This run uses the IHP SG13G2 PDK with a modified .lib file. The gates' delay, capacitance and power values were changed, so the results differ from those of the original IHP SG13G2. The other PDK files (.lef, .gds, wire RC) are unchanged.

### config.mk
export PLATFORM = ihp-sg13g2
export DESIGN_NAME = i2c_ram_arbiter
export DESIGN_NICKNAME = d
export VERILOG_FILES = /design/src/rtl/i2c_ram_arbiter_pkg.sv /design/src/rtl/i2c_ram_clear_seq.sv /design/src/rtl/i2c_ram_arbiter.sv
export SDC_FILE = /design/constraint.sdc
export NUM_CORES = 1
export LEC_CHECK = 0
export ABC_AREA = 1
export BUFFER_PORTS_ARGS = -buffer_cell sg13g2_buf_2
export CAP_MARGIN = 25
export CORE_MARGIN = 20
export CORE_UTILIZATION = 45
export DETAILED_ROUTE_END_ITERATION = 7
export LIB_FILES = /design/modified/sg13g2_stdcell_typ_1p20V_25C.lib
export PLACE_DENSITY = 0.8
export SYNTH_ARGS = -nofsm -noshare
export SYNTH_HDL_FRONTEND = slang
export SYNTH_HIERARCHICAL = 1
export SYNTH_SLANG_ARGS = --single-unit
### constraint.sdc
create_clock -name clk -period 0.8 [get_ports clk]
set_clock_uncertainty 0.2 [all_clocks]
set_input_delay 0 -clock clk [delete_from_list [all_inputs] [get_ports clk]]
set_output_delay 0 -clock clk [all_outputs]
set_load 0.02 [all_outputs]
### src/rtl/i2c_ram_arbiter_pkg.sv
`default_nettype none
// +----------------------------------------------------------------------------+
// | Module   : i2c_ram_arbiter_pkg                                             |
// | Purpose  : Shared definitions for the I2C / menu RAM port arbiter:         |
// |            FSM state encodings and requester identifiers.                  |
// | Ports    : none (package)                                                  |
// | Revision : 1.0  initial release                                            |
// +----------------------------------------------------------------------------+
package i2c_ram_arbiter_pkg;

  // Arbiter FSM state encodings
  localparam logic [1:0] ST_IDLE   = 2'd0;
  localparam logic [1:0] ST_ACCESS = 2'd1;
  localparam logic [1:0] ST_WAIT   = 2'd2;
  localparam logic [1:0] ST_CLEAR  = 2'd3;

  // Requester identifiers (who owns the access currently in flight)
  localparam logic REQ_I2C  = 1'b0;
  localparam logic REQ_MENU = 1'b1;

  typedef enum logic [1:0] {
    S_IDLE   = ST_IDLE,
    S_ACCESS = ST_ACCESS,
    S_WAIT   = ST_WAIT,
    S_CLEAR  = ST_CLEAR
  } state_e;

endpackage : i2c_ram_arbiter_pkg
`default_nettype wire

### src/rtl/i2c_ram_clear_seq.sv
`default_nettype none
// +----------------------------------------------------------------------------+
// | Module   : i2c_ram_clear_seq                                               |
// | Purpose  : Address sequencer for the bulk clear sweep. Once started it     |
// |            walks addresses 0..CLEAR_DEPTH-1, one per cycle, then pulses    |
// |            done for one cycle.                                             |
// | Ports    : clk, reset (async, active-low)                                  |
// |            start  - begin a sweep (from the arbiter FSM)                   |
// |            busy   - sweep in progress                                      |
// |            last   - current cycle issues the final address                 |
// |            addr   - current sweep address                                  |
// |            done   - one-cycle pulse after the final address                |
// | Revision : 1.0  initial release                                            |
// +----------------------------------------------------------------------------+
module i2c_ram_clear_seq #(
  parameter int ADDR_W      = 8,
  parameter int CLEAR_DEPTH = 32
) (
  input  logic              clk,
  input  logic              reset,
  input  logic              start,
  output logic              busy,
  output logic              last,
  output logic [ADDR_W-1:0] addr,
  output logic              done
);

  // Counter only needs to reach CLEAR_DEPTH-1, so it never wraps mid-sweep.
  localparam int c_cnt_w = (CLEAR_DEPTH > 1) ? $clog2(CLEAR_DEPTH) : 1;
  localparam logic [c_cnt_w-1:0] c_last = c_cnt_w'(CLEAR_DEPTH - 1);

  logic [c_cnt_w-1:0] r_cnt;
  logic               r_busy;
  logic               r_done;

  always_ff @(posedge clk or negedge reset) begin
    if (!reset) begin
      r_cnt  <= '0;
      r_busy <= 1'b0;
      r_done <= 1'b0;
    end else begin
      r_done <= 1'b0;
      if (start) begin
        r_cnt  <= '0;
        r_busy <= 1'b1;
      end else if (r_busy) begin
        if (r_cnt == c_last) begin
          r_busy <= 1'b0;
          r_done <= 1'b1;
        end else begin
          r_cnt <= r_cnt + c_cnt_w'(1);
        end
      end
    end
  end

  assign busy = r_busy;
  assign last = r_busy && (r_cnt == c_last);
  assign addr = ADDR_W'(r_cnt);
  assign done = r_done;

endmodule : i2c_ram_clear_seq
`default_nettype wire

### src/rtl/i2c_ram_arbiter.sv
`default_nettype none
// +----------------------------------------------------------------------------+
// | Module   : i2c_ram_arbiter                                                 |
// | Purpose  : Shares one synchronous RAM port between the I2C slave path and  |
// |            the menu controller, and runs a bulk clear sweep on request.    |
// |            Each access is IDLE -> ACCESS -> WAIT (3 cycles).               |
// | Ports    : clk, reset (async, active-low)                                  |
// |            i2c_*   - I2C requester: req/we/addr/wdata in, ack/rdata/rvalid |
// |            menu_*  - menu requester, same shape as i2c_*                   |
// |            clear_req in, clear_busy/clear_done out                         |
// |            ram_*   - RAM port: en/we/addr/wdata out, rdata in (1-cycle)    |
// | Revision : 1.0  initial release                                            |
// +----------------------------------------------------------------------------+
module i2c_ram_arbiter
  import i2c_ram_arbiter_pkg::*;
#(
  parameter int ADDR_W      = 8,
  parameter int DATA_W      = 8,
  parameter int CLEAR_DEPTH = 32,
  parameter int MAX_I2C_RUN = 4
) (
  input  logic              clk,
  input  logic              reset,
  input  logic              i2c_req,
  input  logic              i2c_we,
  input  logic [ADDR_W-1:0] i2c_addr,
  input  logic [DATA_W-1:0] i2c_wdata,
  output logic              i2c_ack,
  output logic [DATA_W-1:0] i2c_rdata,
  output logic              i2c_rvalid,
  input  logic              menu_req,
  input  logic              menu_we,
  input  logic [ADDR_W-1:0] menu_addr,
  input  logic [DATA_W-1:0] menu_wdata,
  output logic              menu_ack,
  output logic [DATA_W-1:0] menu_rdata,
  output logic              menu_rvalid,
  input  logic              clear_req,
  output logic              clear_busy,
  output logic              clear_done,
  output logic              ram_en,
  output logic              ram_we,
  output logic [ADDR_W-1:0] ram_addr,
  output logic [DATA_W-1:0] ram_wdata,
  input  logic [DATA_W-1:0] ram_rdata
);

  localparam int c_run_w = $clog2(MAX_I2C_RUN + 1);
  localparam logic [c_run_w-1:0] c_run_max = c_run_w'(MAX_I2C_RUN);

  state_e              r_state, w_next;
  logic                r_owner;
  logic                r_we;
  logic [ADDR_W-1:0]   r_addr;
  logic [DATA_W-1:0]   r_wdata;
  logic [c_run_w-1:0]  r_run;
  logic                r_clear_pend;
  logic [DATA_W-1:0]   r_i2c_rdata, r_menu_rdata;
  logic                r_i2c_rvalid, r_menu_rvalid;

  logic                w_grant_i2c, w_grant_menu, w_start_clear;
  logic                w_clr_busy, w_clr_last, w_clr_done;
  logic [ADDR_W-1:0]   w_clr_addr;

  i2c_ram_clear_seq #(
    .ADDR_W      (ADDR_W),
    .CLEAR_DEPTH (CLEAR_DEPTH)
  ) u_clear_seq (
    .clk   (clk),
    .reset (reset),
    .start (w_start_clear),
    .busy  (w_clr_busy),
    .last  (w_clr_last),
    .addr  (w_clr_addr),
    .done  (w_clr_done)
  );

  always_ff @(posedge clk or negedge reset) begin
    if (!reset) r_state <= S_IDLE;
    else        r_state <= w_next;
  end

  // Next state, grant decisions and RAM port drive.
  always_comb begin
    w_next        = r_state;
    w_grant_i2c   = 1'b0;
    w_grant_menu  = 1'b0;
    w_start_clear = 1'b0;
    ram_en        = 1'b0;
    ram_we        = 1'b0;
    ram_addr      = r_addr;
    ram_wdata     = r_wdata;
    i2c_ack       = 1'b0;
    menu_ack      = 1'b0;
    case (r_state)
      S_IDLE: begin
        // clear_req seen this cycle counts as pending so a sweep starts promptly
        if (r_clear_pend || clear_req) begin
          w_start_clear = 1'b1;
          w_next        = S_CLEAR;
        end else if (menu_req && (!i2c_req || (r_run == c_run_max))) begin
          // menu wins when alone, or when I2C has used up its run allowance
          w_grant_menu = 1'b1;
          w_next       = S_ACCESS;
        end else if (i2c_req) begin
          w_grant_i2c = 1'b1;
          w_next      = S_ACCESS;
        end
      end
      S_ACCESS: begin
        ram_en   = 1'b1;
        ram_we   = r_we;
        i2c_ack  = (r_owner == REQ_I2C);
        menu_ack = (r_owner == REQ_MENU);
        w_next   = S_WAIT;
      end
      S_WAIT: begin
        w_next = S_IDLE;
      end
      S_CLEAR: begin
        ram_en    = 1'b1;
        ram_we    = 1'b1;
        ram_addr  = w_clr_addr;
        ram_wdata = '0;
        if (w_clr_last) w_next = S_IDLE;
      end
      default: w_next = S_IDLE;
    endcase
  end

  // Winner capture, run counter, clear-pending flag and read-data return.
  always_ff @(posedge clk or negedge reset) begin
    if (!reset) begin
      r_owner       <= REQ_I2C;
      r_we          <= 1'b0;
      r_addr        <= '0;
      r_wdata       <= '0;
      r_run         <= '0;
      r_clear_pend  <= 1'b0;
      r_i2c_rdata   <= '0;
      r_menu_rdata  <= '0;
      r_i2c_rvalid  <= 1'b0;
      r_menu_rvalid <= 1'b0;
    end else begin
      r_i2c_rvalid  <= 1'b0;
      r_menu_rvalid <= 1'b0;

      if (w_grant_i2c) begin
        r_owner <= REQ_I2C;
        r_we    <= i2c_we;
        r_addr  <= i2c_addr;
        r_wdata <= i2c_wdata;
        if (!menu_req)              r_run <= '0;
        else if (r_run != c_run_max) r_run <= r_run + c_run_w'(1);
      end else if (w_grant_menu) begin
        r_owner <= REQ_MENU;
        r_we    <= menu_we;
        r_addr  <= menu_addr;
        r_wdata <= menu_wdata;
        r_run   <= '0;
      end

      // Requests made during a sweep are dropped, not queued for a second one.
      if (w_start_clear)
        r_clear_pend <= 1'b0;
      else if (clear_req && (r_state != S_CLEAR))
        r_clear_pend <= 1'b1;

      // RAM read data is valid during WAIT; capture it on the way out.
      if ((r_state == S_WAIT) && !r_we) begin
        if (r_owner == REQ_I2C) begin
          r_i2c_rdata  <= ram_rdata;
          r_i2c_rvalid <= 1'b1;
        end else begin
          r_menu_rdata  <= ram_rdata;
          r_menu_rvalid <= 1'b1;
        end
      end
    end
  end

  assign i2c_rdata   = r_i2c_rdata;
  assign i2c_rvalid  = r_i2c_rvalid;
  assign menu_rdata  = r_menu_rdata;
  assign menu_rvalid = r_menu_rvalid;
  assign clear_busy  = w_clr_busy;
  assign clear_done  = w_clr_done;

endmodule : i2c_ram_arbiter
`default_nettype wire
### ihp-sg13g2_excerpts/config.mk
# Some lines of ihp-sg13g2/config.mk
# A value set with ?= is a default, which the design's own settings replace.
export DONT_USE_CELLS += \
sg13g2_lgcp_1 \
sg13g2_sighold \
sg13g2_slgcp_1 \
sg13g2_dfrbp_2
export MIN_ROUTING_LAYER    ?= Metal2
export MAX_ROUTING_LAYER    ?= Metal5
### ihp-sg13g2_excerpts/tech.lef
# Some lines of ihp-sg13g2/lef/sg13g2_tech.lef
LAYER Metal1
  TYPE ROUTING ;
  DIRECTION HORIZONTAL ;
  PITCH 0.42 ;
  WIDTH 0.16 ;
END Metal1
LAYER Metal2
  TYPE ROUTING ;
  DIRECTION VERTICAL ;
  PITCH 0.48 ;
  WIDTH 0.20 ;
END Metal2
LAYER Metal3
  TYPE ROUTING ;
  DIRECTION HORIZONTAL ;
  PITCH 0.42 ;
  WIDTH 0.20 ;
END Metal3
LAYER Metal4
  TYPE ROUTING ;
  DIRECTION VERTICAL ;
  PITCH 0.48 ;
  WIDTH 0.20 ;
END Metal4
LAYER Metal5
  TYPE ROUTING ;
  DIRECTION HORIZONTAL ;
  PITCH 0.42 ;
  WIDTH 0.20 ;
END Metal5
# Some lines of ihp-sg13g2/lef/sg13g2_stdcell.lef
SITE CoreSite
  CLASS CORE ;
  SIZE 0.48 BY 3.78 ;
END CoreSite
### ihp-sg13g2_excerpts/setRC.tcl
# Some lines of ihp-sg13g2/setRC.tcl
# kohm/um and pF/um, for estimates until the routed wires are extracted.
set_layer_rc -layer Metal2 -resistance 2.53519E-03 -capacitance 1.69121E-04
set_layer_rc -layer Metal3 -resistance 1.54329E-03 -capacitance 1.82832E-04
set_layer_rc -layer Metal4 -resistance 6.31424E-04 -capacitance 1.66454E-04
set_layer_rc -layer Metal5 -resistance 6.84051E-04 -capacitance 8.57431E-05
set_wire_rc -signal -resistance 2.07259E-03 -capacitance 1.73072E-04
set_wire_rc -clock -resistance 2.48603E-03 -capacitance 1.44812E-04
### ihp-sg13g2_excerpts/modified/cells.lib
/* Modified .lib (not the original IHP SG13G2 values) */
/* Excerpt of the modified library that the flow read. It holds, for a selection of cell families,
   the type with the most instances after synthesis of run 1. Some cells of the worst setup path
   after synthesis of run 1 are included. Some of that path's arcs have their delay table, with only
   the index points near the path's slews and loads. Where several tables fit an arc's edges, the
   slowest sets its delay; tables that set no delay on this path are left out. The other tables are
   samples, cut to their first index points. Everything else is left out. */
/* /design/modified/sg13g2_stdcell_typ_1p20V_25C.lib (modified) */
library (sg13g2_stdcell_typ_1p20V_25C) {
  delay_model : table_lookup;
  capacitive_load_unit (1,pf);
  leakage_power_unit : "1pW";
  time_unit : "1ns";
  voltage_unit : "1V";
  input_threshold_pct_fall : 50;
  input_threshold_pct_rise : 50;
  nom_voltage : 1.2;
  output_threshold_pct_fall : 50;
  output_threshold_pct_rise : 50;
  slew_lower_threshold_pct_fall : 20;
  slew_lower_threshold_pct_rise : 20;
  slew_upper_threshold_pct_fall : 80;
  slew_upper_threshold_pct_rise : 80;
  power_lut_template (POWER_7x7ds1) {
    variable_1 : input_transition_time;
    variable_2 : total_output_net_capacitance;
  }
  lu_table_template (TIMING_DELAY_7x7ds1) {
    variable_1 : input_net_transition;
    variable_2 : total_output_net_capacitance;
  }
  power_lut_template (passive_POWER_7x1ds1) {
    variable_1 : input_transition_time;
  }
  cell (sg13g2_a21oi_1) {
    area : 9.072;
    cell_leakage_power : 146.531;
    pin (Y) {
      direction : "output";
      function : "!((A1*A2)+B1)";
      max_capacitance : 0.3;
      internal_power () {
        related_pin : "B1";
        rise_power (POWER_7x7ds1) {
          index_1 ("0.0186, 0.0966");
          index_2 ("0.001, 0.0234");
          values ( \
            "0.00196225, 0.00235377", \
            "0.00191024, 0.00213601" \
          );
        }
      }
    }
    pin (A1) {
      direction : "input";
      capacitance : 0.0039181;
    }
    pin (A2) {
      direction : "input";
      capacitance : 0.00396434;
    }
    pin (B1) {
      direction : "input";
      capacitance : 0.00374178;
    }
  }
  cell (sg13g2_a21oi_2) {
    area : 14.5152;
    pin (Y) {
      direction : "output";
      function : "!((A1*A2)+B1)";
      max_capacitance : 0.6;
      timing () {
        related_pin : "B1";
        timing_sense : negative_unate;
        timing_type : combinational;
        when : "(A1 * !A2)";
        cell_rise (TIMING_DELAY_7x7ds1) {
          index_1 ("0.0186, 0.0966");
          index_2 ("0.001, 0.0468");
          values ( \
            "0.0213056, 0.0939149", \
            "0.0350088, 0.11259" \
          );
        }
      }
    }
    pin (A1) {
      direction : "input";
      capacitance : 0.00755695;
    }
    pin (A2) {
      direction : "input";
      capacitance : 0.00790436;
    }
    pin (B1) {
      direction : "input";
      capacitance : 0.00733214;
    }
  }
  cell (sg13g2_and2_1) {
    area : 9.072;
    cell_leakage_power : 129.353;
    pin (X) {
      direction : "output";
      function : "(A*B)";
      max_capacitance : 0.3;
      timing () {
        related_pin : "A";
        timing_sense : positive_unate;
        timing_type : combinational;
        cell_rise (TIMING_DELAY_7x7ds1) {
          index_1 ("0.0186, 0.0966");
          index_2 ("0.001, 0.0234");
          values ( \
            "0.0364636, 0.0742951", \
            "0.054168, 0.0925348" \
          );
        }
      }
    }
    pin (A) {
      direction : "input";
      capacitance : 0.0031782;
    }
    pin (B) {
      direction : "input";
      capacitance : 0.00317015;
    }
  }
  cell (sg13g2_buf_1) {
    area : 7.2576;
    cell_leakage_power : 118.039;
    pin (X) {
      direction : "output";
      function : "A";
      max_capacitance : 0.3;
    }
    pin (A) {
      direction : "input";
      capacitance : 0.00271607;
    }
  }
  cell (sg13g2_buf_8) {
    area : 23.5872;
    pin (X) {
      direction : "output";
      function : "A";
      max_capacitance : 2.4;
      timing () {
        related_pin : "A";
        timing_sense : positive_unate;
        timing_type : combinational;
        cell_rise (TIMING_DELAY_7x7ds1) {
          index_1 ("0.174, 0.3294");
          index_2 ("0.001, 0.1872");
          values ( \
            "0.0804277, 0.132094", \
            "0.104614, 0.159315" \
          );
        }
      }
    }
    pin (A) {
      direction : "input";
      capacitance : 0.0102789;
    }
  }
  cell (sg13g2_dfrbpq_1) {
    area : 48.9888;
    cell_leakage_power : 444.149;
    pin (Q) {
      direction : "output";
      function : "IQ";
      max_capacitance : 0.3;
      timing () {
        related_pin : "CLK";
        timing_sense : non_unate;
        timing_type : rising_edge;
        cell_fall (TIMING_DELAY_7x7ds1) {
          index_1 ("0.0186, 0.0966");
          index_2 ("0.001, 0.0234, 0.039");
          values ( \
            "0.106457, 0.144291, 0.168174", \
            "0.132407, 0.170329, 0.194306" \
          );
        }
      }
    }
    pin (CLK) {
      direction : "input";
      capacitance : 0.00337901;
      internal_power () {
        rise_power (passive_POWER_7x1ds1) {
          index_1 ("0.0186, 0.0966");
          values ( \
            "0.00751182, 0.00724914" \
          );
        }
      }
    }
    pin (D) {
      direction : "input";
      capacitance : 0.00173194;
    }
    pin (RESET_B) {
      direction : "input";
      capacitance : 0.00620573;
    }
    ff (IQ,IQN) {
      clear : "RESET_B'";
      clocked_on : "CLK";
      next_state : "D";
    }
  }
  cell (sg13g2_inv_1) {
    area : 5.4432;
    cell_leakage_power : 50.4026;
    pin (Y) {
      direction : "output";
      function : "!(A)";
      max_capacitance : 0.3;
      internal_power () {
        related_pin : "A";
        rise_power (POWER_7x7ds1) {
          index_1 ("0.0186, 0.0966");
          index_2 ("0.001, 0.0234, 0.039");
          values ( \
            "0.00160947, 0.00206968, 0.00206335", \
            "0.001609, 0.0018135, 0.00189476" \
          );
        }
      }
    }
    pin (A) {
      direction : "input";
      capacitance : 0.0025807;
    }
  }
  cell (sg13g2_inv_4) {
    area : 10.8864;
    pin (Y) {
      direction : "output";
      function : "!(A)";
      max_capacitance : 1.2;
      timing () {
        related_pin : "A";
        timing_sense : negative_unate;
        timing_type : combinational;
        cell_fall (TIMING_DELAY_7x7ds1) {
          index_1 ("0.0186, 0.0966");
          index_2 ("0.001, 0.0936");
          values ( \
            "0.010572, 0.0468743", \
            "0.0207872, 0.0764901" \
          );
        }
      }
    }
    pin (A) {
      direction : "input";
      capacitance : 0.010099;
    }
  }
  cell (sg13g2_mux2_1) {
    area : 18.144;
    cell_leakage_power : 229.095;
    pin (X) {
      direction : "output";
      function : "(!S*A0)+(S*A1)";
      max_capacitance : 0.3;
      timing () {
        related_pin : "A0";
        timing_sense : positive_unate;
        timing_type : combinational;
        cell_rise (TIMING_DELAY_7x7ds1) {
          index_1 ("0.0186, 0.0966, 0.174");
          index_2 ("0.001, 0.0234");
          values ( \
            "0.043547, 0.0824729", \
            "0.0631221, 0.102231", \
            "0.0764428, 0.116044" \
          );
        }
      }
    }
    pin (A0) {
      direction : "input";
      capacitance : 0.00297519;
    }
    pin (A1) {
      direction : "input";
      capacitance : 0.00308653;
    }
    pin (S) {
      direction : "input";
      capacitance : 0.00540383;
    }
  }
  cell (sg13g2_nand2_2) {
    area : 10.8864;
    cell_leakage_power : 171.837;
    pin (Y) {
      direction : "output";
      function : "!(A*B)";
      max_capacitance : 0.6;
      timing () {
        related_pin : "A";
        timing_sense : negative_unate;
        timing_type : combinational;
        cell_rise (TIMING_DELAY_7x7ds1) {
          index_1 ("0.0186, 0.0966, 0.174");
          index_2 ("0.001, 0.0468, 0.078");
          values ( \
            "0.015538, 0.0658868, 0.0988502", \
            "0.0296186, 0.0983075, 0.132415", \
            "0.0364221, 0.123852, 0.161996" \
          );
        }
      }
    }
    pin (A) {
      direction : "input";
      capacitance : 0.00648628;
    }
    pin (B) {
      direction : "input";
      capacitance : 0.00662723;
    }
  }
  cell (sg13g2_nor2_1) {
    area : 7.2576;
    cell_leakage_power : 72.1434;
    pin (Y) {
      direction : "output";
      function : "!(A+B)";
      max_capacitance : 0.3;
    }
    pin (A) {
      direction : "input";
      capacitance : 0.00340556;
    }
    pin (B) {
      direction : "input";
      capacitance : 0.00326935;
    }
  }
  cell (sg13g2_nor2_2) {
    area : 10.8864;
    pin (Y) {
      direction : "output";
      function : "!(A+B)";
      max_capacitance : 0.3;
      timing () {
        related_pin : "A";
        timing_sense : negative_unate;
        timing_type : combinational;
        cell_rise (TIMING_DELAY_7x7ds1) {
          index_1 ("0.0186, 0.0966, 0.174");
          index_2 ("0.0234, 0.039");
          values ( \
            "0.0647838, 0.0924516", \
            "0.0835078, 0.111661", \
            "0.0980453, 0.127841" \
          );
        }
      }
    }
    pin (A) {
      direction : "input";
      capacitance : 0.00649972;
    }
    pin (B) {
      direction : "input";
      capacitance : 0.00627684;
    }
  }
  cell (sg13g2_tielo) {
    area : 7.2576;
    cell_leakage_power : 81.5657;
    pin (L_LO) {
      direction : "output";
      function : "0";
    }
  }
  cell (sg13g2_xor2_1) {
    area : 14.5152;
    cell_leakage_power : 162.639;
    pin (X) {
      direction : "output";
      function : "(A^B)";
      max_capacitance : 0.3;
      timing () {
        related_pin : "A";
        timing_sense : non_unate;
        timing_type : combinational;
        cell_rise (TIMING_DELAY_7x7ds1) {
          index_1 ("0.0186, 0.0966");
          index_2 ("0.001, 0.0234");
          values ( \
            "0.0475682, 0.15444", \
            "0.0707451, 0.181251" \
          );
        }
      }
    }
    pin (A) {
      direction : "input";
      capacitance : 0.0074114;
    }
    pin (B) {
      direction : "input";
      capacitance : 0.00662494;
    }
  }
}
Results with the modified .lib:
# Word level (Yosys, flattened, before mapping)
# Cells that the tools add are included.
# op_classes
add_sub_neg	2
multipliers	0
div	0
order_cmp	0
n_eq_ne	11
shift	0
muxes	47
bitwise	1
reduce_logical	18
# ops
op	count
8-bit two-way mux	6
1-bit two-way mux	28
5-bit two-way mux	3
3-bit two-way mux	4
2-bit AND reduction	5
2-bit two-way mux	4
2-bit case mux with 4 select lines	1
2-bit nonzero test	3
5-bit by 1-bit adder with 5-bit output, second input constant	1
5-bit equality test, second input constant	1
2-bit equality test, second input constant	2
1-bit logical AND	4
2-bit by 1-bit inequality test with 1-bit output, second input constant	2
4-bit inequality test, second input constant	1
3-bit by 1-bit adder with 3-bit output, second input constant	1
3-bit equality test, second input constant	1
3-bit by 2-bit inequality test with 1-bit output, second input constant	1
3-bit inequality test, second input constant	1
2-bit by 1-bit equality test with 1-bit output, second input constant	1
1-bit zero test	2
2-bit zero test	1
1-bit logical OR	2
2-bit inequality test, second input constant	1
1-bit case mux with 2 select lines	1
2 further kinds	2
# totals
ff_bits	49
latch_bits	0
ram_bits	0
rom_bits	0
out_inout_bits	40
elab_cells	93
memories	0

# Longest topological paths before layout
# Gate-level depths: netlist of run 1.
# logic_depth
ltp_word	8
depth_mapped	8
ltp_nobuf	7

# Hierarchy
# The synthesis of run 1 kept the hierarchy.
# by_module_without_submodules
module	instances	cells_each	area_per_inst_um2
i2c_ram_arbiter	1	285	4225.7
i2c_ram_clear_seq	1	47	684.0

# Worst setup path after synthesis of run 1
# Ideal clock, no wire load.
# synth_path
kind	reg-to-reg
start	reg r_state[0]
end	reg r_we
setup_time_ns	0.078
t_arrival_ns	0.572
t_required_ns	0.522
setup_slack_ns	-0.050
stages_incl_launch_ff	8
n_path_buf	1
synth_period_minus_slack_ns	0.850
path_cell_list	dfrbpq_1 nor2_2 inv_4 nor3_2 buf_8 nor2_2 a21oi_2 inv_2
# synth_via
elab_chain_len	3
# synth_rtl
element	line	text
start: declaration	i2c_ram_arbiter.sv:51	state_e r_state, w_next;
start signal: assignment	i2c_ram_arbiter.sv:80	else r_state <= w_next;
2-bit zero test *	i2c_ram_arbiter.sv:95	case (r_state)
1-bit two-way mux	i2c_ram_arbiter.sv:95	
1-bit two-way mux or 2-bit nonzero test (tied branches)	n/a	
end signal: assignment	i2c_ram_arbiter.sv:150	r_we <= i2c_we;
end signal: assignment	i2c_ram_arbiter.sv:157	r_we <= menu_we;
end: declaration	i2c_ram_arbiter.sv:53	logic r_we;
# Mark *: on every way between the ends. The rest lies on a longest branch, timed or not.
# A chain may end at the register's enable or synchronous reset.

# Worst setup path after layout of run 1
# layout_path
start	reg r_state[0]
end	reg r_wdata[2]
# layout_via
elab_chain_len	3
# layout_rtl
element	line	text
2-bit zero test *	i2c_ram_arbiter.sv:95	
1-bit two-way mux	i2c_ram_arbiter.sv:95	
8-bit two-way mux or 2-bit nonzero test (tied branches)	n/a	
end signal: assignment	i2c_ram_arbiter.sv:152	r_wdata <= i2c_wdata;
end signal: assignment	i2c_ram_arbiter.sv:159	r_wdata <= menu_wdata;
end: declaration	i2c_ram_arbiter.sv:55	logic [DATA_W-1:0] r_wdata;
# Marked as above.

# The excerpt's cells in the synthesized netlist of run 1
# synth_cell_usage
lib_cell	count	total_area_um2
inv_1	80	435.5
dfrbpq_1	49	2400.5
a21oi_1	48	435.5
nor2_1	47	341.1
a21oi_2	19	275.8
mux2_1	16	290.3
nor2_2	14	152.4
buf_1	6	43.5
buf_8	3	70.8
nand2_2	3	32.7
and2_1	2	18.1
xor2_1	1	14.5
inv_4	1	10.9
tielo	1	7.3
types not in the excerpt (9)	42	380.9
total	332	4909.7

# Slew, load and delay along the worst setup path after synthesis of run 1
# Ideal clock, no wire load.
# synth_path_start
kind	reg-to-reg
launch_clk_at_ns	0.0000
# synth_arcs
lib_cell	arc	edge_in_out	input_transition_ns	output_load_pF	arc_delay_ns
dfrbpq_1	CLK->Q	rise->fall	0.0000	0.0356	0.1568
nor2_2	A->Y	fall->rise	0.0793	0.0247	0.0818
inv_4	A->Y	rise->fall	0.0738	0.0162	0.0260
nor3_2	B->Y	fall->rise	0.0180	0.0412	0.1488
buf_8	A->X	rise->rise	0.1752	0.0644	0.0982
nor2_2	B->Y	rise->fall	0.0347	0.0072	0.0198
a21oi_2	B1->Y	fall->rise	0.0152	0.0052	0.0274
inv_2	A->Y	rise->fall	0.0260	0.0017	0.0129
# synth_capture
t_arrival_ns	0.5716
t_required_ns	0.5220
setup_slack_ns	-0.0496

Results with the modified .lib:
==> results.tsv, run 1 <==
metric	value	unit
post-route-period-util	1.05	
fin_crit	0.837	ns
die_w	144	um
finish.utilization	0.748	
syn-mean-instance-area	14.8	um^2
drv_fanout	0	
yosys_warnings	4	
nets	572	
drive_above_1_share	0.453	
synth_compound_area_frac	0.149	
hold_viol	0	
num_rows	26	
synth-simple-area-share	0.157	
ys_ff_latch	49	
portBuffers	86	
dieArea	20900	um^2
clkSlewWorstSetupHoldPaths	0.03	ns
synthTopCellsByArea	dfrbpq_1, inv_1, a21oi_1	
viasPerCell	5.38	
endpoint_kind	flop	
pin_count	87	
track_usage	0.0828	
routed_wl	13.1	mm
firstDrtPassIters	5	
violations	setup timing	
grt_pass1_vias	2861	
synth_comb_area_leader	simple AND/OR/NAND/NOR gates	
die_y	144	um
wl_metal2	7.13	mm
leakage	291	nW
ys_seq_area_frac	0.489	
ys_types	23	
synth_area	4910	um^2
nWellTaps	0	
ant_nets	0	
diodes	0	
insertion_delay	0.16	ns
final_common_cell	buf_2	
max-cap-violations	0	
cts_buffers	9	
power_density	1440	nW/um^2
fillers	405	
cts_root_buf	buf_4	
cts_max_path_buffers	2	
dp_cells	452	
slew_violations	0	
arrival	0.72	ns
ir_drop	0.0110	V
wl_metal4	806	um
cts_tree	built	
setup_viol	37	
cp-start-kind	flop	
worst_slack	-0.0371	ns
syn_to_final_growth	55.9	%
final_cells	530	
mostFrequentLayoutCells	buf_2, inv_1, dlygate4sd3_1, dfrbpq_1, a21oi_2	
reg2reg_slack	-0.04	ns
path_max_fanout	5	
multi_input_area	2030	um^2
drc_errors	0	
h-tree-depth	3	
grt.overflow.total	0	
synth_top_area_frac	0.489	
ff_latch_area	2410	um^2
hpwl	8.53	mm
synthMuxAreaShare	0.0591	
slew_headroom	0.922	
grt_max_degree	9	
synth-xor-area-share	0.00296	
fmax	1190	MHz
postSynthCellCount	332	
crit_type	flop to flop	
synth_area_leader_cell	dfrbpq_1	
dr_wl_metal3	5.16	mm
cp_data_required_time	0.68	ns
drtIter0Drc	226	
hold_class	flop to flop	
tightest_slew	0.196	ns
vias	2849	
cts.sinks	49	
start_util	0.480	
grt_pass1_wl	19.6	mm
gp_congestion	0.584	
status	complete, but fails checks	
coreArea	10200	um^2
grt_antenna_before_repair	0	
wl_per_cell	24.7	um
rsz0062_at_grt	yes	
[layout make-up]
class                      count  area share
multi-input combinational    175       0.265
inverter                      94      0.0725
clock buffer                  16      0.0254
sequential                    49       0.314
tie                            3     0.00284
timing repair buffer         193       0.320
[state kept, by name, indices dropped and copies added, names as in the netlist]
| name | count |
|---|---|
| i2c_rdata | 8 |
| menu_rdata | 8 |
| r_addr | 8 |
| r_wdata | 8 |
| u_clear_seq/r_cnt | 5 |
| r_run | 3 |
| r_state | 2 |
| i2c_rvalid | 1 |
| menu_rvalid | 1 |
| r_clear_pend | 1 |
| r_owner | 1 |
| r_we | 1 |
| u_clear_seq/busy | 1 |
| u_clear_seq/done | 1 |
[per-layer routing]
metal	GRT usage	part of all wire	vias up
Metal1	-	-	1440
Metal2	0.220	0.54	1303
Metal3	0.117	0.39	106
Metal4	0.00767	0.062	0
Metal5	0	0	-
[where the power goes]
| part | total, mW | switching [mW] | internal, mW |
|---|---|---|---|
| combinational | 6.09 | 3.19 | 2.90 |
| clock | 1.21 | 0.639 | 0.568 |
| sequential | 3.74 | 0.404 | 3.33 |
[critical path, stage by stage (launching register included)]
cell	delay, ns
dfrbpq_2	0.13
buf_2	0.05
nor2_2	0.06
inv_4	0.03
nor2_2	0.08
buf_2	0.09
a21oi_1	0.04
inv_1	0.03
a21oi_1	0.03
inv_1	0.02
[cells in the mapped netlist (all sizes together)]
library cell	number
nand3	2
a21oi	67
xor2	1
mux2	16
inv	94
nor2	61
nor2b	1
nand2	5
buf	13
nor4	1
dfrbpq	49
nor3	17
tielo	1
a22oi	2
and2	2
[timing repair]
item                       CTS  global route
setup buffers               13             5
pin swaps                    6             9
hold endpoints to repair    88             0
resized for setup           53            43
hold buffers                46             0
setup endpoints to repair   21            58
[final timing paths]
kind / start / end / cells past startpoint
max: r_state[0]$_DFFE_PN0P_ / r_wdata[2]$_DFFE_PN0P_ / 9
min: i2c_rdata[5]$_DFFE_PN0P_ / i2c_rdata[5]$_DFFE_PN0P_ / 1
max reg2reg: r_state[0]$_DFFE_PN0P_ / r_wdata[2]$_DFFE_PN0P_ / 9
min reg2reg: i2c_rdata[5]$_DFFE_PN0P_ / i2c_rdata[5]$_DFFE_PN0P_ / 1
max in group asynchronous: reset / u_clear_seq/r_cnt[0]$_DFFE_PN0P_ / 3
min in group asynchronous: reset / r_addr[7]$_DFFE_PN0P_ / 2
[through the flow]
stage | worst slack (ns) | cell area, um^2 | hold slack [ns] | setup TNS, ns | power [mW]
floorplan | -0.0120 | 4930 | -0.133 | -0.119 | 6.48
global placement | 0.0279 | 5980 | -0.0774 | 0 | 8.01
detailed placement | 0.00278 | 5980 | -0.0746 | 0 | 8.17
CTS | -0.0146 | 7340 | 0.00646 | -0.131 | 10.2
global route | -0.0689 | 7660 | 0.00413 | -1.98 | 11.7
finish | -0.0371 | 7660 | 0.00280 | -0.514 | 11.0
[cell families (layout without fill, tap and decap cells)]
logic type | count (synthesis) | count (layout)
other cells | 1 | 3
simple gates | 89 | 89
compound gates | 69 | 69
flops | 49 | 49
xor+xnor | 1 | 1
mux | 16 | 16
buf+inv | 107 | 303
Note: power is estimated with default switching activity, not from simulation.
==> run 2: changes to the inputs <==
Settings changed: PLACE_DENSITY 0.8 to 0.81, SYNTH_HIERARCHICAL 1 to default.
Results with the modified .lib:
==> run 2 against run 1 <==
  * The run ends with hold timing, setup timing unresolved
  * Clock power up 3%
  * Routed wire length up 8.6%
  * Power up 3.3%
  * Synthesized area down 7.6%
  * Critical path type is now flop to output pin
  * Largest power group unchanged
  * Highest routed layer unchanged
==> results.tsv, run 2 <==
metric	value	unit	change
status	complete, but fails checks		
violations	hold timing, setup timing		
synth_area	4540	um^2	-7.6%
power_density	1470	nW/um^2	+1.9%
drv_fanout	0		unchanged
p_total	11.4	mW	+3.3%
syn_to_final_growth	71.2	%	
cts_tree	built		
rsz0062_at_grt	yes		
combPwrFrac	0.556		+0.004
cp-start-kind	flop		
endpoint_kind	output pin		
hold-worst-slack	-0.122	ns	-0.125 ns
cts_root_buf	buf_4		
grt_antenna_before_repair	0		unchanged
hpwl	8.04	mm	-5.8%
start_util	0.481		+0.00115
die_y	140	um	-2.8%
portBuffers	86		unchanged
postSynthCellCount	284		-14%
cts_buffers	9		unchanged
viasPerCell	5.68		+5.7%
fin_crit	0.890	ns	+0.0526 ns
cts_max_path_buffers	2		unchanged
drc_errors	0		unchanged
hold_class	input port to flop		
fillers	296		-27%
dieArea	19700	um^2	-5.5%
synth-main-ff-cell	dfrbpq_1		
finish.utilization	0.823		+0.0751
pin_count	87		unchanged
grt_pass1_wl	18.2	mm	-7.2%
clockPowerShare	0.109		about the same
grt_max_degree	9		unchanged
final_common_cell	buf_2		
ys_types	20		-13%
clkSlewWorstSetupHoldPaths	0.04	ns	about the same
crit_slowest_cell	dfrbpq_2		
path_max_fanout	7		+2
ir_drop	0.00893	V	-19%
firstDrtPassIters	4		-1
p_int	7.19	mW	+5.8%
vias	2783		-2.3%
ys_seq_area_frac	0.529		+0.0403
worst_slack	-0.0897	ns	-0.0526 ns
p_seq_frac	0.334		-0.005
critPathMaxStageDelay	0.14	ns	about the same
placed_cell_area	5670	um^2	-5.2%
setup_viol	60		+62%
fin_area	7770	um^2	+1.4%
cts-hold-fix-buffers	46		unchanged
setup_tns	-3.07	ns	-2.56 ns
slew_violations	0		unchanged
post-route-period-util	1.11		+0.0658
ant_nets	0		unchanged
fmax	1120	MHz	-5.9%
cts.sinks	49		unchanged
max-cap-violations	0		unchanged
wl_per_cell	29.0	um	+18%
num_rows	25		-3.8%
insertion_delay	0.16	ns	about the same
mostFrequentLayoutCells	buf_2, dfrbpq_1, dlygate4sd3_1		
synthTopCellsByArea	dfrbpq_1, a21oi_1, mux2_1		
grt.overflow.total	0		unchanged
synth_area_leader_cell	dfrbpq_1		
ys_ff_latch	49		unchanged
hold_viol	18		+18
tightest_slew	0.182	ns	-0.0144 ns
crit_type	flop to output pin		
synth_most_common_cell	dfrbpq_1		
routed_wl	14.2	mm	+8.6%
slew_headroom	0.928		+0.00574
syn-mean-instance-area	16.0	um^2	+8.0%
h-tree-depth	3		unchanged
nets	532		-7.0%
coreArea	9430	um^2	-7.8%
drive_above_1_share	0.490		+0.0370
arrival	0.69	ns	-0.03 ns
die_w	140	um	-2.8%
drtIter0Drc	270		+19%
grt_pass1_vias	2717		-5.0%
synth_top_area_frac	0.529		+0.0403
leakage	233	nW	-20%
nWellTaps	0		unchanged
diodes	0		unchanged
path_common_cell	buf_8		
p_sw_frac	0.369		-0.0146
cp_cell_sequence	buf_8 > inv_8 > nor2_2 > buf_8 > buf_1 > nor2b_1 > buf_2		
switchingPower	4.21	mW	-0.59%
yosys_warnings	1		-3
track_usage	0.0839		+0.00107
cp_data_required_time	0.60	ns	-0.08 ns
syn-num-nets	331		
synth_common_cells	dfrbpq_1, a21oi_1, nor2_1		
gp_congestion	0.546		-6.5%
[run 2: changes by cell type after synthesis, sizes merged, moves of 2 or more]
cell	change
nand2	+21
a21oi	-19
mux2	+2
nor2	-15
buf	-3
a22oi	-2
nor2b	+30
nor3	-8
inv	-54
[run 2: through the flow]
step           worst slack (ns)  hold WS, ns  std cells
3_3_place_gp            -0.0107      -0.0859        409
4_1_cts                 -0.0668       -0.143        482
3_5_place_dp            -0.0245      -0.0858        409
6_report                -0.0897       -0.122        490
2_1_floorplan          -0.00650       -0.135        284
5_1_grt                  -0.129       -0.124        490
[run 2: final cells by class]
| class | count | area (um^2) | area share |
|---|---|---|---|
| sequential | 49 | 2400 | 0.310 |
| inverter | 40 | 256 | 0.0329 |
| timing repair buffer | 200 | 2810 | 0.362 |
| multi-input combinational | 185 | 2100 | 0.270 |
| clock buffer | 16 | 194 | 0.0250 |
[run 2: logic make-up (layout without fill, tap and decap cells)]
family	count (synthesis)	count (layout)	share of synthesized area
flip-flops	49	49	0.529
AO/OA/AOI/OAI	49	49	0.0988
XOR/XNOR	1	1	0.00320
buffers and inverters	50	256	0.0796
AND/OR/NAND/NOR	117	117	0.217
multiplexers	18	18	0.0720
[run 2: routing by layer]
metal   global-route usage  up-vias  wire length (um)
Metal4             0.00309        0               858
Metal1                   -     1348                 -
Metal2               0.237     1307              8240
Metal3               0.112      128              5130
Metal5                   0        -                 0
[run 2: path summary, 6_finish.rpt]
check	start	endpoint	slack, ns	depth (start not counted)
max in group asynchronous	reset	i2c_rdata[0]$_DFFE_PN0P_	0.12	3
min in group asynchronous	reset	menu_rdata[2]$_DFFE_PN0P_	0.06	2
setup / recovery	r_state[1]$_DFFE_PN0P_	ram_wdata[4]	-0.09	7
hold / removal	clear_req	r_clear_pend$_DFFE_PN0P_	-0.12	4
setup reg to reg	r_state[1]$_DFFE_PN0P_	r_run[1]$_DFFE_PN0P_	-0.08	10
hold reg to reg	menu_rdata[4]$_DFFE_PN0P_	menu_rdata[4]$_DFFE_PN0P_	0	1
[run 2: timing repair]
item,CTS,global route
setup buffers,12,10
pin swaps,18,37
hold endpoints to repair,87,26
gates resized for setup,55,97
gates cloned,0,0
setup endpoints to repair,51,62
[run 2: power groups by stage]
stage	clock (mW)	sequential, mW	combinational [mW]
after floorplan	0	3.92	2.07
after global placement	0	3.70	3.87
after detailed placement	0	3.72	3.99
after CTS	1.20	3.72	4.83
after global routing	1.32	3.88	6.73
final	1.25	3.81	6.34
[run 2: critical path: cells and delay by family (launching register included)]
kind	cells	cell delay [ns]
AND/OR/NAND/NOR	2	0.12
buffers and inverters	5	0.27
flip-flops	1	0.14
==> run 3: changes to the inputs <==
Settings changed: BUFFER_PORTS_ARGS -buffer_cell sg13g2_buf_2 to default, DONT_BUFFER_PORTS from default to 1, PLACE_DENSITY 0.81 to 0.7.
Results with the modified .lib:
==> run 3 against run 2 <==
  * The run still ends with hold timing, setup timing unresolved
  * Die area unchanged
  * Combinational power down 40%
  * Maximum frequency grew 3.0%
  * Count of clock-buffer cells in the layout stayed put
  * First-iteration DRC count shrank 40%
  * Routed wire length decreased by 18%
  * Sequential share of layout area grew 4.9 points
  * Non-clock buffer count fell by 65
  * Critical path depth grew 3
  * Power down 21%
  * Clock power fell by 3%
  * Critical endpoint is now r_wdata[2]$_DFFE_PN0P_
  * Largest cell class is now registers
  * Largest power group is now registers
==> results.tsv, run 3 (same netlist as run 2, synthesis figures left out) <==
metric	value	unit	change
arrival	0.74	ns	+0.05 ns
die_y	140	um	unchanged
reg2reg_slack	-0.06	ns	+0.02 ns
hold_class	input port to async pin		
leakage	297	nW	+27%
die_w	140	um	unchanged
cp_data_required_time	0.68	ns	+0.08 ns
clkSlewWorstSetupHoldPaths	0.04	ns	about the same
p_total	9.01	mW	-21%
drive_above_1_share	0.233		-0.257
routed_wl	11.6	mm	-18%
cp_cell_sequence	buf_2 > nor2_2 > inv_2 > buf_4 > nor2_2 > buf_4 > buf_8 > a21oi_1 > nor2b_1 > a21oi_1		
firstDrtPassIters	4		unchanged
cts_buffers	9		unchanged
worstReg2RegEnd	r_wdata[2]$_DFFE_PN0P_		
fin_crit	0.864	ns	-0.0260 ns
crit_type	flop to flop		
cts.sinks	49		unchanged
critPathMaxStageDelay	0.13	ns	about the same
grt.overflow.total	0		unchanged
diodes	0		unchanged
h-tree-depth	3		unchanged
vias	2407		-14%
fmax	1160	MHz	+3.0%
grt_max_degree	50		+41
hold-worst-slack	-0.287	ns	-0.165 ns
gp_congestion	0.558		+2.2%
pre_cts_ws	-0.0331	ns	-0.00859 ns
wl_per_cell	27.3	um	-6.0%
slew_violations	0		unchanged
final_common_cell	dlygate4sd3_1		
multi_input_area	1910	um^2	-9.2%
max-cap-violations	0		unchanged
grt.metal4_usage	0.00357		+0.000475
grt_pass1_vias	2527		-7.0%
ir_drop	0.0110	V	+23%
cts_max_path_buffers	2		unchanged
syn_to_final_growth	47.6	%	
drtIter0Drc	163		-40%
ff2ff_path_depth	10		unchanged
cp-start-kind	flop		
dp_cells	323		-21%
cts_root_buf	buf_4		
worst_slack	-0.0638	ns	+0.0260 ns
nets	467		-12%
setup_viol	41		-32%
hold_viol	49		+31
status	complete, but fails checks		
grt_most_used_layer	Metal2		
insertion_delay	0.16	ns	about the same
grt_pass1_wl	17.5	mm	-3.7%
cts_tree	built		
setup_tns	-1.56	ns	+1.52 ns
use_metal3	0.115		+0.00251
placed_cell_area	4920	um^2	-13%
nWellTaps	0		unchanged
fillers	400		+35%
hpwl	7.16	mm	-11%
coreArea	9430	um^2	unchanged
worstReg2RegStart	r_state[0]$_DFFE_PN0P_		
viasPerCell	5.66		-0.28%
tightest_slew	0.137	ns	-0.0441 ns
cts-hold-fix-buffers	77		+67%
post-route-period-util	1.08		-0.0325
path_max_fanout	7		unchanged
endpoint_kind	flop		
num_rows	25		unchanged
portBuffers	0		-100%
ant_nets	0		unchanged
violations	hold timing, setup timing		
grt_antenna_before_repair	0		unchanged
fin_area	6690	um^2	-14%
grt_use_metal2	0.220		-0.0169
slew_headroom	0.945		+0.0176
mostFrequentLayoutCells	dlygate4sd3_1, dfrbpq_1, a21oi_1		
crit_slowest_cell	dfrbpq_2		
pin_count	87		unchanged
drc_errors	0		unchanged
power_density	1350	nW/um^2	-8.3%
drv_fanout	0		unchanged
track_usage	0.0810		-0.00282
start_util	0.481		unchanged
dieArea	19700	um^2	unchanged
ff_latch_area	2400	um^2	about the same
final_cells	425		-13%
rsz0062_at_grt	yes		
==> run 3: where the power goes <==
part           switching [mW]  internal [mW]  total [mW]
Sequential              0.715           3.30        4.01
Clock                   0.637          0.568        1.21
Combinational            1.96           1.83        3.79
==> run 3: worst max path at each step <==
stage,from,endpoint,slack (ns),cells past startpoint
after floorplan,r_state[0]$_DFFE_PN0P_,r_addr[0]$_DFFE_PN0P_,-0.007,8
after global placement,r_state[1]$_DFFE_PN0P_,r_addr[4]$_DFFE_PN0P_,-0.02,7
after detailed placement,r_state[1]$_DFFE_PN0P_,r_wdata[1]$_DFFE_PN0P_,-0.03,8
after CTS,r_state[0]$_DFFE_PN0P_,ram_addr[1],-0.07,6
after global routing,r_state[0]$_DFFE_PN0P_,r_wdata[3]$_DFFE_PN0P_,-0.09,10
final,r_state[0]$_DFFE_PN0P_,r_wdata[2]$_DFFE_PN0P_,-0.06,10
==> run 3: final cells by class <==
type / count / area share
timing repair buffer: 135 / 0.294
clock buffer: 16 / 0.0290
inverter: 40 / 0.0331
multi-input combinational: 185 / 0.285
sequential: 49 / 0.359
==> run 3: through the flow <==
step	utilization	hold slack [ns]
final	0.709	-0.287
after global routing	0.709	-0.289
after CTS	0.703	-0.273
after detailed placement	0.521	-0.131
after floorplan	-	-0.135
after global placement	0.521	-0.133
==> run 3: what timing repair did <==
action                     CTS  global route
hold endpoints to repair    96            49
pin swaps                    6             9
setup endpoints to repair   52            62
resized for setup           41            18
setup buffers                9             1
==> run 3: routing by layer <==
layer | share of wire | wire length, um | vias to the layer above
Metal5 | 0 | 0 | -
Metal4 | 0.052 | 598 | 0
Metal3 | 0.41 | 4710 | 88
Metal2 | 0.54 | 6290 | 1105
Metal1 | - | - | 1214
==> run 3: critical path: cells and delay by family, from the launching register on <==
kind	cells	cell delay, ns
AND/OR/NAND/NOR	3	0.13
AO/OA/AOI/OAI	2	0.07
buffers and inverters	5	0.25
flip-flops	1	0.13
